$ cat config.mk
export PLATFORM = asap7
export DESIGN_NAME = seg7_scan_sched
export DESIGN_NICKNAME = d
export VERILOG_FILES = /design/src/rtl/seg7_scan_sched.sv
export SDC_FILE = /design/constraint.sdc
export NUM_CORES = 1
export LEC_CHECK = 0
export BUFFER_PORTS_ARGS = -buffer_cell BUFx2_ASAP7_75t_R
export CORE_MARGIN = 1.2
export CORE_UTILIZATION = 55
export CORNER = BC
export DETAILED_ROUTE_END_ITERATION = 7
export GPL_TIMING_DRIVEN = 0
export PLACE_DENSITY = 0.89
export SYNTH_ARGS = -nofsm -noshare
export SYNTH_HDL_FRONTEND = slang
export SYNTH_SLANG_ARGS = --single-unit
$ cat constraint.sdc
# times in ps, capacitances in fF
create_clock -name clk -period 283 [get_ports clk]
set_input_delay 56.6 -clock clk [delete_from_list [all_inputs] [get_ports clk]]
set_output_delay 56.6 -clock clk [all_outputs]
set_load 1 [all_outputs]
$ cat src/rtl/seg7_scan_sched.sv
// seg7_scan_sched
// ---------------------------------------------------------------------------
// Time-multiplexing scheduler for a common-anode seven-segment display with
// up to six digits. Digit codes are stored in a small register file written
// through a one-digit-per-cycle write port. The scanner walks the digits
// round-robin: each slot is SCAN_DIV clocks long, starting with BLANK_CYC
// dark clocks (anti-ghosting) followed by the drive phase for that digit.
//
// Ports
//   clk          system clock
//   rst          asynchronous, active-high reset
//   enable       1 = scan running, 0 = display dark (index back to digit 0)
//   wr_en        write strobe, one digit per cycle
//   wr_addr      digit index for the write (>= NUM_DIGITS ignored)
//   wr_data      {dp, hex[3:0]}
//   seg_n        {a,b,c,d,e,f,g,dp}, active-low, registered
//   seg7_decode  digit select, active-low, one-cold while driving, registered
//   frame_tick   one-cycle pulse on the edge that starts digit 0's slot
//
// Parameters
//   NUM_DIGITS   number of scanned digits (1..6); unused select bits stay high
//   SCAN_DIV     clocks per digit slot, blank time included
//   BLANK_CYC    dark clocks at the start of each slot, 1 <= BLANK_CYC < SCAN_DIV
//
// Optional build macro
//   SEG7_LEADING_ZERO_BLANK_EN  blank leading zero digits (value 0, dp 0,
//                               with all higher digits also 0/dp 0); digit 0
//                               is never blanked. Select timing is unchanged.
//
// Handshake: there is no flow control. A write is accepted on every edge
// where wr_en=1 and wr_addr < NUM_DIGITS; outputs change only on clk edges.
// ---------------------------------------------------------------------------
module seg7_scan_sched #(
  parameter int NUM_DIGITS = 6,
  parameter int SCAN_DIV   = 1024,
  parameter int BLANK_CYC  = 16
) (
  input  logic       clk,
  input  logic       rst,
  input  logic       enable,
  input  logic       wr_en,
  input  logic [2:0] wr_addr,
  input  logic [4:0] wr_data,
  output logic [7:0] seg_n,
  output logic [5:0] seg7_decode,
  output logic       frame_tick
);

  localparam int CW = $clog2(SCAN_DIV);

  localparam logic [CW-1:0] BLANK_LAST = CW'(BLANK_CYC - 1);
  localparam logic [CW-1:0] DRIVE_LAST = CW'(SCAN_DIV - BLANK_CYC - 1);
  localparam logic [2:0]    IDX_LAST   = 3'(NUM_DIGITS - 1);
  localparam logic [2:0]    ADDR_LIM   = 3'(NUM_DIGITS);

  typedef enum logic [1:0] {
    IDLE  = 2'd0,
    BLANK = 2'd1,
    DRIVE = 2'd2
  } state_t;

  state_t        state;
  logic [CW-1:0] slot_cnt;
  logic [2:0]    idx;
  logic [4:0]    shadow;
  logic          shadow_blank;

  logic [4:0]    ram [NUM_DIGITS];
  logic [4:0]    ram_view [NUM_DIGITS];
  logic          wr_ok;
  logic [4:0]    cur_code;
  logic          lz_blank;

  // Active-high {a,b,c,d,e,f,g} pattern for a hex digit.
  function automatic logic [6:0] hex7(input logic [3:0] v);
    logic [6:0] s;
    case (v)
      4'h0: s = 7'b1111110;
      4'h1: s = 7'b0110000;
      4'h2: s = 7'b1101101;
      4'h3: s = 7'b1111001;
      4'h4: s = 7'b0110011;
      4'h5: s = 7'b1011011;
      4'h6: s = 7'b1011111;
      4'h7: s = 7'b1110000;
      4'h8: s = 7'b1111111;
      4'h9: s = 7'b1111011;
      4'hA: s = 7'b1110111;
      4'hB: s = 7'b0011111;
      4'hC: s = 7'b1001110;
      4'hD: s = 7'b0111101;
      4'hE: s = 7'b1001111;
      default: s = 7'b1000111;
    endcase
    return s;
  endfunction

  // Active-low segment bus for a stored code, or all-off when blanked.
  function automatic logic [7:0] seg_of(input logic [4:0] code, input logic blank);
    logic [7:0] s;
    if (blank) s = 8'hFF;
    else       s = ~{hex7(code[3:0]), code[4]};
    return s;
  endfunction

  // Active-low one-cold select; indices above NUM_DIGITS-1 never occur, so
  // the unused upper select lines stay high.
  function automatic logic [5:0] sel_of(input logic [2:0] i);
    return ~(6'b000001 << i);
  endfunction

  assign wr_ok = wr_en && (wr_addr < ADDR_LIM);

  // Digit register file. Contents survive enable toggling.
  always_ff @(posedge clk or posedge rst) begin
    if (rst) begin
      for (int i = 0; i < NUM_DIGITS; i++) ram[i] <= 5'd0;
    end else if (wr_ok) begin
      ram[wr_addr] <= wr_data;
    end
  end

  // RAM contents as they will be after this edge: a write landing on the
  // same edge as the shadow latch is forwarded so the shadow captures it.
  always_comb begin
    for (int i = 0; i < NUM_DIGITS; i++) begin
      ram_view[i] = ram[i];
      if (wr_ok && (wr_addr == 3'(i))) ram_view[i] = wr_data;
    end
  end

  assign cur_code = ram_view[idx];

`ifdef SEG7_LEADING_ZERO_BLANK_EN
  // Blank when this digit and every higher digit is a plain zero.
  always_comb begin
    lz_blank = (idx != 3'd0);
    for (int i = 0; i < NUM_DIGITS; i++) begin
      if ((3'(i) >= idx) && (ram_view[i] != 5'd0)) lz_blank = 1'b0;
    end
  end
`else
  assign lz_blank = 1'b0;
`endif

  // Scan FSM. All outputs are registered here; enable low forces IDLE from
  // any state on the next edge.
  always_ff @(posedge clk or posedge rst) begin
    if (rst) begin
      state        <= IDLE;
      slot_cnt     <= '0;
      idx          <= 3'd0;
      shadow       <= 5'd0;
      shadow_blank <= 1'b0;
      seg_n        <= 8'hFF;
      seg7_decode  <= 6'h3F;
      frame_tick   <= 1'b0;
    end else begin
      frame_tick <= 1'b0;
      if (!enable) begin
        state       <= IDLE;
        slot_cnt    <= '0;
        idx         <= 3'd0;
        seg_n       <= 8'hFF;
        seg7_decode <= 6'h3F;
      end else begin
        case (state)
          IDLE: begin
            state       <= BLANK;
            slot_cnt    <= '0;
            idx         <= 3'd0;
            frame_tick  <= 1'b1;
            seg_n       <= 8'hFF;
            seg7_decode <= 6'h3F;
          end

          BLANK: begin
            if (slot_cnt == BLANK_LAST) begin
              // Shadow latch: the code shown for the whole drive phase.
              state        <= DRIVE;
              slot_cnt     <= '0;
              shadow       <= cur_code;
              shadow_blank <= lz_blank;
              seg_n        <= seg_of(cur_code, lz_blank);
              seg7_decode  <= sel_of(idx);
            end else begin
              slot_cnt <= slot_cnt + 1'b1;
            end
          end

          DRIVE: begin
            if (slot_cnt == DRIVE_LAST) begin
              state       <= BLANK;
              slot_cnt    <= '0;
              seg_n       <= 8'hFF;
              seg7_decode <= 6'h3F;
              if (idx == IDX_LAST) begin
                idx        <= 3'd0;
                frame_tick <= 1'b1;
              end else begin
                idx <= idx + 3'd1;
              end
            end else begin
              slot_cnt    <= slot_cnt + 1'b1;
              seg_n       <= seg_of(shadow, shadow_blank);
              seg7_decode <= sel_of(idx);
            end
          end

          default: begin
            state       <= IDLE;
            slot_cnt    <= '0;
            idx         <= 3'd0;
            seg_n       <= 8'hFF;
            seg7_decode <= 6'h3F;
          end
        endcase
      end
    end
  end

endmodule

==> results of run 1 <==
state kept, by name (all words and copies together), names as in the netlist:
register / cells
ram: 30
slot_cnt: 10
seg7_decode: 6
frame_tick: 1
seg_n: 8
shadow: 5
idx: 3
state: 2
report_power, final:
part / total [W] / leakage, nW / switching [W] / internal [W]
combinational: 0.000530 / 27.8 / 0.000274 / 0.000256
clock: 0.000252 / 1.26 / 0.000131 / 0.000120
sequential: 0.000429 / 7.76 / 0.0000407 / 0.000388
total: 0.00121 / 36.8 / 0.000447 / 0.000764
timing repair:
item                       in CTS  in global routing
setup buffers                   0                  3
resized for setup               1                  3
setup endpoints to repair       2                  4
critical path, delay by kind of cell (launching register included):
family	cells	cell delay [ps]
compound gates	4	81
flops	1	62
buf+inv	1	22
simple gates	4	105
placed cells by master, fill, tap and decap left out, types with 4 or more instances in the layout:
master,netlist,final
OA21x2_ASAP7_75t_R,35,35
AND2x2_ASAP7_75t_R,22,22
AND4x1_ASAP7_75t_R,6,6
OR4x1_ASAP7_75t_R,12,12
OA211x2_ASAP7_75t_R,15,15
BUFx6f_ASAP7_75t_R,6,6
AO221x1_ASAP7_75t_R,12,12
AOI21x1_ASAP7_75t_R,10,10
OR5x1_ASAP7_75t_R,9,9
NOR2x1_ASAP7_75t_R,11,10
AO21x1_ASAP7_75t_R,17,17
DFFASRHQNx1_ASAP7_75t_R,65,65
BUFx2_ASAP7_75t_R,13,44
NAND2x1_ASAP7_75t_R,30,29
TIEHIx1_ASAP7_75t_R,1,65
AND4x2_ASAP7_75t_R,4,4
OR3x1_ASAP7_75t_R,15,15
AO32x1_ASAP7_75t_R,4,4
BUFx3_ASAP7_75t_R,0,4
AND3x1_ASAP7_75t_R,21,21
OAI21x1_ASAP7_75t_R,4,4
AO22x1_ASAP7_75t_R,4,4
AND5x1_ASAP7_75t_R,6,6
INVx1_ASAP7_75t_R,59,58
cell usage after synthesis (10+ instances only):
cell type / number / area (sq um)
OR4x1_ASAP7_75t_R: 12 / 1.22
OA211x2_ASAP7_75t_R: 15 / 1.75
AND2x2_ASAP7_75t_R: 22 / 1.92
OR3x1_ASAP7_75t_R: 15 / 1.31
AO221x1_ASAP7_75t_R: 12 / 1.75
INVx1_ASAP7_75t_R: 59 / 2.58
BUFx2_ASAP7_75t_R: 13 / 0.948
OA21x2_ASAP7_75t_R: 35 / 3.57
DFFASRHQNx1_ASAP7_75t_R: 65 / 24.6
AOI21x1_ASAP7_75t_R: 10 / 1.17
NOR2x1_ASAP7_75t_R: 11 / 0.962
AND3x1_ASAP7_75t_R: 21 / 1.84
NAND2x1_ASAP7_75t_R: 30 / 2.62
AO21x1_ASAP7_75t_R: 17 / 1.49
layer usage:
layer	vias to the layer above	share of wire
M1	1643	-
M2	2464	0.34
M3	305	0.53
M5	0	0.020
M6	0	0
M4	32	0.10
M7	-	0
worst min path at each step:
stage	to	from	cells past startpoint	slack, ps
floorplan	ram[16]	ram[16]	1	36
global placement	ram[26]	ram[26]	1	37
detailed placement	ram[26]	ram[26]	1	37
CTS	ram[11]	wr_data[1]	2	28
global route	ram[10]	wr_data[0]	2	27
finish	ram[11]	wr_data[1]	2	29
cells by family (layout without fill, tap and decap cells):
logic type	after synthesis	in the layout
simple gates	148	148
compound gates	117	117
buf+inv	84	126
flops	65	65
xor+xnor	5	5
fa+ha+maj	2	2
other cells	1	65
per-stage QoR:
| stage | instances | area, sq um | setup slack (ps) | util |
|---|---|---|---|---|
| 6_report | 602 | 68.5 | -3.05 | 0.665 |
| 5_1_grt | 602 | 68.5 | -6.48 | 0.665 |
| 4_1_cts | 599 | 68.0 | -1.03 | 0.660 |
| 3_5_place_dp | 584 | 66.4 | -25.1 | 0.644 |
| 3_3_place_gp | 583 | 66.0 | -22.6 | 0.641 |
| 2_1_floorplan | 486 | 62.2 | 0.583 | - |
cell type report:
type                       instances  area [sq um]
tie                               65          2.84
sequential                        65          24.6
multi-input combinational        272          30.0
clock buffer                      12          1.36
inverter                          61          2.74
tap                               74          2.16
clock inverter                     3         0.248
fill                             501          34.5
timing repair buffer              27          2.26
buffer                            23          2.29
==> results by stage, run 1 <==
Worst setup path:
- The worst setup path category is flop to flop.
- Traced cell by cell, the critical path runs through AND2x2 -> BUFx2 -> AND5x1 -> AO211x2 -> OR4x2 -> NAND2x1 -> OA211x2 -> AO221x1 -> OA21x2.
- In this run the register-to-register setup slack is -3 ps.
- In this run the critical register-to-register path is launched from idx[1].
- The required time at the worst-slack endpoint is 317 ps.
- Tracing the worst setup path back leads to its startpoint at idx[1].
- The worst setup path is captured at a flop.
- The critical path ends at seg_n[7].
- The critical path's slowest cell is DFFASRHQNx1_ASAP7_75t_R.
- The biggest cell delay along the critical path is 62 ps.
- The worst register-to-register path has a depth of 9.
- The worst register-to-register path ends at seg_n[7].
- The nature of the critical path startpoint is a flop.
- For the worst setup path, the data arrival time is 320 ps.
- In this run the worst path has a maximum fanout of 10.

Logic synthesis:
- Dividing the synthesized area by the synthesized cell count gives 0.141 sq um.
- The xor-xnor portion of the synthesized cell area is 0.0135.
- The sequential fraction of the synthesis area is 0.415.
- Of the total synthesized cell area, the portion taken by AND, OR, NAND and NOR gates is 0.242.
- The post-synthesis compound-gate area fraction came to 0.240.
- Of the total synthesized cell area, the portion taken by full adders, half adders and majority gates is 0.00442.
- After synthesis, the netlist uses 45 different library cells.
- The cell area after synthesis is 59.4 sq um.
- Of all flip-flops after synthesis, the portion carrying an async set or reset was 1.00.
- Among all flip-flop cells after synthesis, the most frequent one is DFFASRHQNx1_ASAP7_75t_R.
- The number of warnings issued by yosys is 1.
- The number of register bits inferred by synthesis is 65.
- By area, the combinational part of the netlist is dominated by simple AND/OR/NAND/NOR gates.
- The gate count after technology mapping is 422.

GRT:
- The pin count of the biggest net entering global routing is 36.
- The number of global-route vias before repair is 4,050.
- The total overflow left after global routing is 0.
- The routing usage on M3 is 0.188.
- The M4 track utilization from global routing is 0.0189.
- The global-route total usage across every layer is 0.0901.
- The first-pass GRT wire length is 1970 um.
- The most used routing layer is M2.
- For this run, global-route usage on M2 was measured as 0.211.

Clock network:
- The clock root buffer is BUFx2_ASAP7_75t_R.
- For this design, the CTS-stage hold fixing added 0 buffers.
- TritonCTS created 9 clock buffers.
- The total clock sinks is 65.
- The longest clock path from root to sink contains 2 buffers.
- The clock tree synthesis step divided the H-tree into 3 levels.
- Clock latency on the worst-skew pair, taken at its later pin, is 46 ps.
- TritonCTS built the clock tree.
- After clock tree synthesis, the clock-pin slew on the worst setup and hold paths is 26 ps.

STA:
- Subtracting the final worst setup slack from the clock period gives 286 ps.
- The number of endpoints failing setup at the final stage is 2.
- The final number of hold-violating endpoints is 0.
- Measured against its own limit, the worst slew margin works out to 0.611.
- The setup total negative slack is -5.51 ps.
- For this run, the top clock speed supported by timing is 3500 MHz.
- On the final layout, the worst hold slack is 29.0 ps.
- The worst-margin pin slew is 124 ps.
- In the post-route analysis, the smallest setup slack over all paths is -3.05 ps.
- The ratio of final minimum period to clock period is 1.01.
- Setup repair after global routing could not meet its margin everywhere.
- The setup skew after layout is 4.01 ps.
- The total count of max-transition violations in the final report is 0.

Detailed routing:
- The routed wire length on M4 is 124 um.
- The wire length on M2 is 409 um.
- The initial DRC count is 165.
- The total iterations of the first detailed-routing run is 4.
- The total length of routed wires is 1190 um.
- After detailed routing, the number of vias per cell comes to 7.38.
- The via count is 4,444.
- The routed length on M3 is 628 um.
- Once detail routing completed, the nets flagged for antenna violations numbered 0.
- Dividing the detail-routed wire length by the instance count gives 1.97 um.
- The number of design rule violations left after detail routing is 0.

Floorplan:
- The die height is 12.8 um.
- The overall die width is 12.8 um.
- After floorplanning, the core was divided into 37 placement rows.
- 27 I/O pins were placed.
- The overall die area is 164 sq um.
- The initial core utilization is 0.577.
- The core region is 103 sq um.

Job:
- The max-cap violation count is 0.

Final layout:
- From synthesis to final layout, the design area changed by 15.3%.
- The share of layout cells above drive strength 1 is 0.320.
- The layout net count is 536.
- The repair_antennas step left the layout with diodes totalling 0.

Power and ir drop:
- For this design the static power due to leakage is 36.8 nW.
- The worst ir drop on vdd is 0.00845 V.
- The power density relative to cell area is 17,700 nW/um^2.
- Power comes to 0.00121 W.

Place:
- The count of input and output buffers is 23.
- The placed wire-length estimate is 876 um.
- Routability-driven placement finished with a final weighted congestion of 0.566.

Run status:
- The run finished, with violations left.
- The checks that failed: setup timing.

Hold path:
- The classification of the worst-slack hold path is input port to flop.
Note: power is estimated with default switching activity, not from simulation.
==> run 2: changes to the inputs <==
--- a/config.mk
+++ b/config.mk
@@ -6,6 +6,7 @@
 export NUM_CORES = 1
 export LEC_CHECK = 0
 export BUFFER_PORTS_ARGS = -buffer_cell BUFx2_ASAP7_75t_R
+export CORE_ASPECT_RATIO = 1.5
 export CORE_MARGIN = 1.2
 export CORE_UTILIZATION = 55
 export CORNER = BC
@@ -15,3 +16,4 @@
 export SYNTH_ARGS = -nofsm -noshare
 export SYNTH_HDL_FRONTEND = slang
 export SYNTH_SLANG_ARGS = --single-unit
+export TNS_END_PERCENT = 5
==> results by stage, run 2 (synthesis gave the netlist of run 1 again) <==
Detailed routing:
- Before antenna repair, the detailed router went through 4 iterations.
- The routed length on M3 is 650 um.
- For this block, the initial DRC count from the detailed router was 105.
- The routed design has 1160 um of wire.
- The final antenna-violating net count is 0.
- The number of design rule violations left after detail routing is 0.
- Dividing the detail-routed via count by the number of cells gives 7.08.
- After detailed routing, the wire length on M2 is 383 um.
- The routed design uses 95 um of M4 wire.
- The final routed wire length divided by cell count is 1.87 um.
- The via count is 4,378.

Floorplan:
- The die covers 165 sq um.
- The die height is 15.1 um.
- The floorplan has 46 rows.
- For this configuration, the core starts out at a cell density of 0.568.
- The overall die width is 10.9 um.
- For this design the top-level I/O count stands at 27.
- The core footprint is 105 sq um.

Power and ir drop:
- The power density relative to cell area is 17,600 nW/um^2.
- IR analysis of the VDD net gives a maximum drop of 0.00469 V.
- The analysis attributes to cell leakage a power of 36.5 nW.
- Power comes to 0.00122 W.

Worst setup path:
- STA classifies the critical path startpoint as a flop.
- Of all nets on the critical path, the largest fanout is 10.
- The arrival time of data at the critical path endpoint is 317 ps.
- The startpoint identified for the worst register-to-register timing path is idx[0].
- The most critical setup path has its startpoint at idx[0].
- The worst setup path is captured at a flop.
- The required time at the worst-slack endpoint is 315 ps.
- The worst setup path category is flop to flop.

Final layout:
- The register with the most flip-flops in the layout has 30 of them.
- The fill cell instance count of the final layout is 496.
- The largest registers in the layout are ram x30, slot_cnt x10, seg_n x8.
- ram holds more flip-flops than any other register.
- The area growth from synthesis to final layout is 16.0%.
- The final cell count without fillers is 618.
- The post-route cell area is 68.9 sq um.
- The library cells used most frequently in the layout, excluding fill and tap cells, are 65 x DFFASRHQNx1_ASAP7_75t_R, 65 x TIEHIx1_ASAP7_75t_R, 58 x INVx1_ASAP7_75t_R, 38 x BUFx2_ASAP7_75t_R, 35 x OA21x2_ASAP7_75t_R.
- The share of layout cells above drive strength 1 is 0.316.
- For this run, the post-layout net count is 533.
- 0 antenna diodes ended up in the layout.

Clock network:
- The clock latency at the later pin of the worst-skew pair is 47 ps.
- The hold-fix buffer count after cts is 0.
- The post-CTS setup buffer count is 0.
- CTS saw 65 sinks.
- The clock root buffer is BUFx4_ASAP7_75t_R.
- The clock transition at the registers of the reported paths is 17 ps.
- The maximum clock insertion buffer count is 2.
- The clock tree synthesis step divided the H-tree into 3 levels.
- The TritonCTS clock tree is built.
- The number of gates resized after CTS was 1.
- The TritonCTS buffer count is 9.

GRT:
- The number of global-route vias before repair is 3,944.
- The pin count of the biggest net entering global routing is 42.
- The total overflow left after global routing is 0.
- The global-route total usage across every layer is 0.0878.
- The first-pass GRT wire length is 1900 um.

Place:
- The cell count after placement is 602.
- The cell area reported after detailed placement is 66.9 sq um.
- During placement, the flow inserted port buffers numbering 23.
- Once detailed placement completed, the half-perimeter wirelength came to 877 um.
- The global placer's final weighted congestion is 0.591.

STA:
- The total count of max-transition violations in the final report is 0.
- Setup repair after global routing could not meet its margin everywhere.
- Based on the critical path, the design can be clocked at up to 3520 MHz.
- The worst-margin pin slew is 101 ps.
- The ratio of final minimum period to clock period is 1.00.
- The minimum clock period is 284 ps.
- The setup skew after layout is 2.97 ps.
- The worst pin sits at a relative slew slack of 0.685.
- The number of endpoints failing setup at the final stage is 1.
- The final number of hold-violating endpoints came to 0.
- Once routing completed, OpenROAD measured the worst setup slack at -1.20 ps.
- In the final timing run, aggregate negative setup slack is -1.20 ps.

Run status:
- The checks that failed: setup timing.
- The flow ran to the end, but the final reports show violations.

Hold path:
- The path class of the tightest hold or removal check is input port to asynchronous set/reset pin.

Job:
- The max-cap violation count is 0.
==> run 2: cell count changes in the layout (fill, tap and decap cells not counted), sizes merged <==
cell,change
BUF,-2
==> run 2: final cells by class <==
type	count	area, sq um	share of cell area
clock inverter	3	0.262	0.00381
buffer	23	2.27	0.0330
tie	65	2.84	0.0413
multi-input combinational	272	29.9	0.434
sequential	65	24.6	0.358
tap	92	2.68	0.0389
timing repair buffer	24	2.00	0.0290
clock buffer	13	1.53	0.0222
inverter	61	2.74	0.0398
==> run 2: worst max-delay path, cell delays in order, from the launching register on <==
cell and delay, ps:
DFFASRHQNx1_ASAP7_75t_R 40, BUFx2_ASAP7_75t_R 22, NOR2x1_ASAP7_75t_R 29, AND5x1_ASAP7_75t_R 31, AO211x2_ASAP7_75t_R 17, OR4x1_ASAP7_75t_R 31, AND2x4_ASAP7_75t_R 19, BUFx6f_ASAP7_75t_R 15
OR4x1_ASAP7_75t_R 24, OA211x2_ASAP7_75t_R 26, AOI221x1_ASAP7_75t_R 11
==> run 2: layer usage <==
layer  vias to the layer above  track usage  share of wire
M6                           0            0              0
M4                          32       0.0199          0.082
M2                        2428        0.174           0.33
M5                           0       0.0239          0.022
M1                        1638            -              -
M3                         280        0.204           0.56
M7                           -            0              0
==> run 2: path summary, 6_finish.rpt <==
check | endpoint | slack, ps | cells after the start
max reg2reg | seg_n[5] | -1 | 10
max in group asynchronous | seg_n[2] | 173 | 3
min reg2reg | ram[16] | 38 | 1
min | slot_cnt[2] | 27 | 2
max | seg_n[5] | -1 | 10
min in group clk | ram[29] | 30 | 2
==> run 2: metrics by stage <==
| step | setup WS, ps | utilization | hold slack (ps) |
|---|---|---|---|
| 3_5_place_dp | -22.8 | 0.639 | 37.6 |
| 6_report | -1.20 | 0.658 | 26.5 |
| 2_1_floorplan | 0.583 | - | 36.0 |
| 4_1_cts | 2.85 | 0.657 | 27.9 |
| 3_3_place_gp | -21.0 | 0.636 | 37.1 |
| 5_1_grt | -6.52 | 0.658 | 27.1 |
==> run 2: power breakdown <==
part,total (W),internal [W],switching (W)
combinational,0.000517,0.000249,0.000268
sequential,0.000430,0.000389,0.0000410
clock,0.000268,0.000138,0.000130
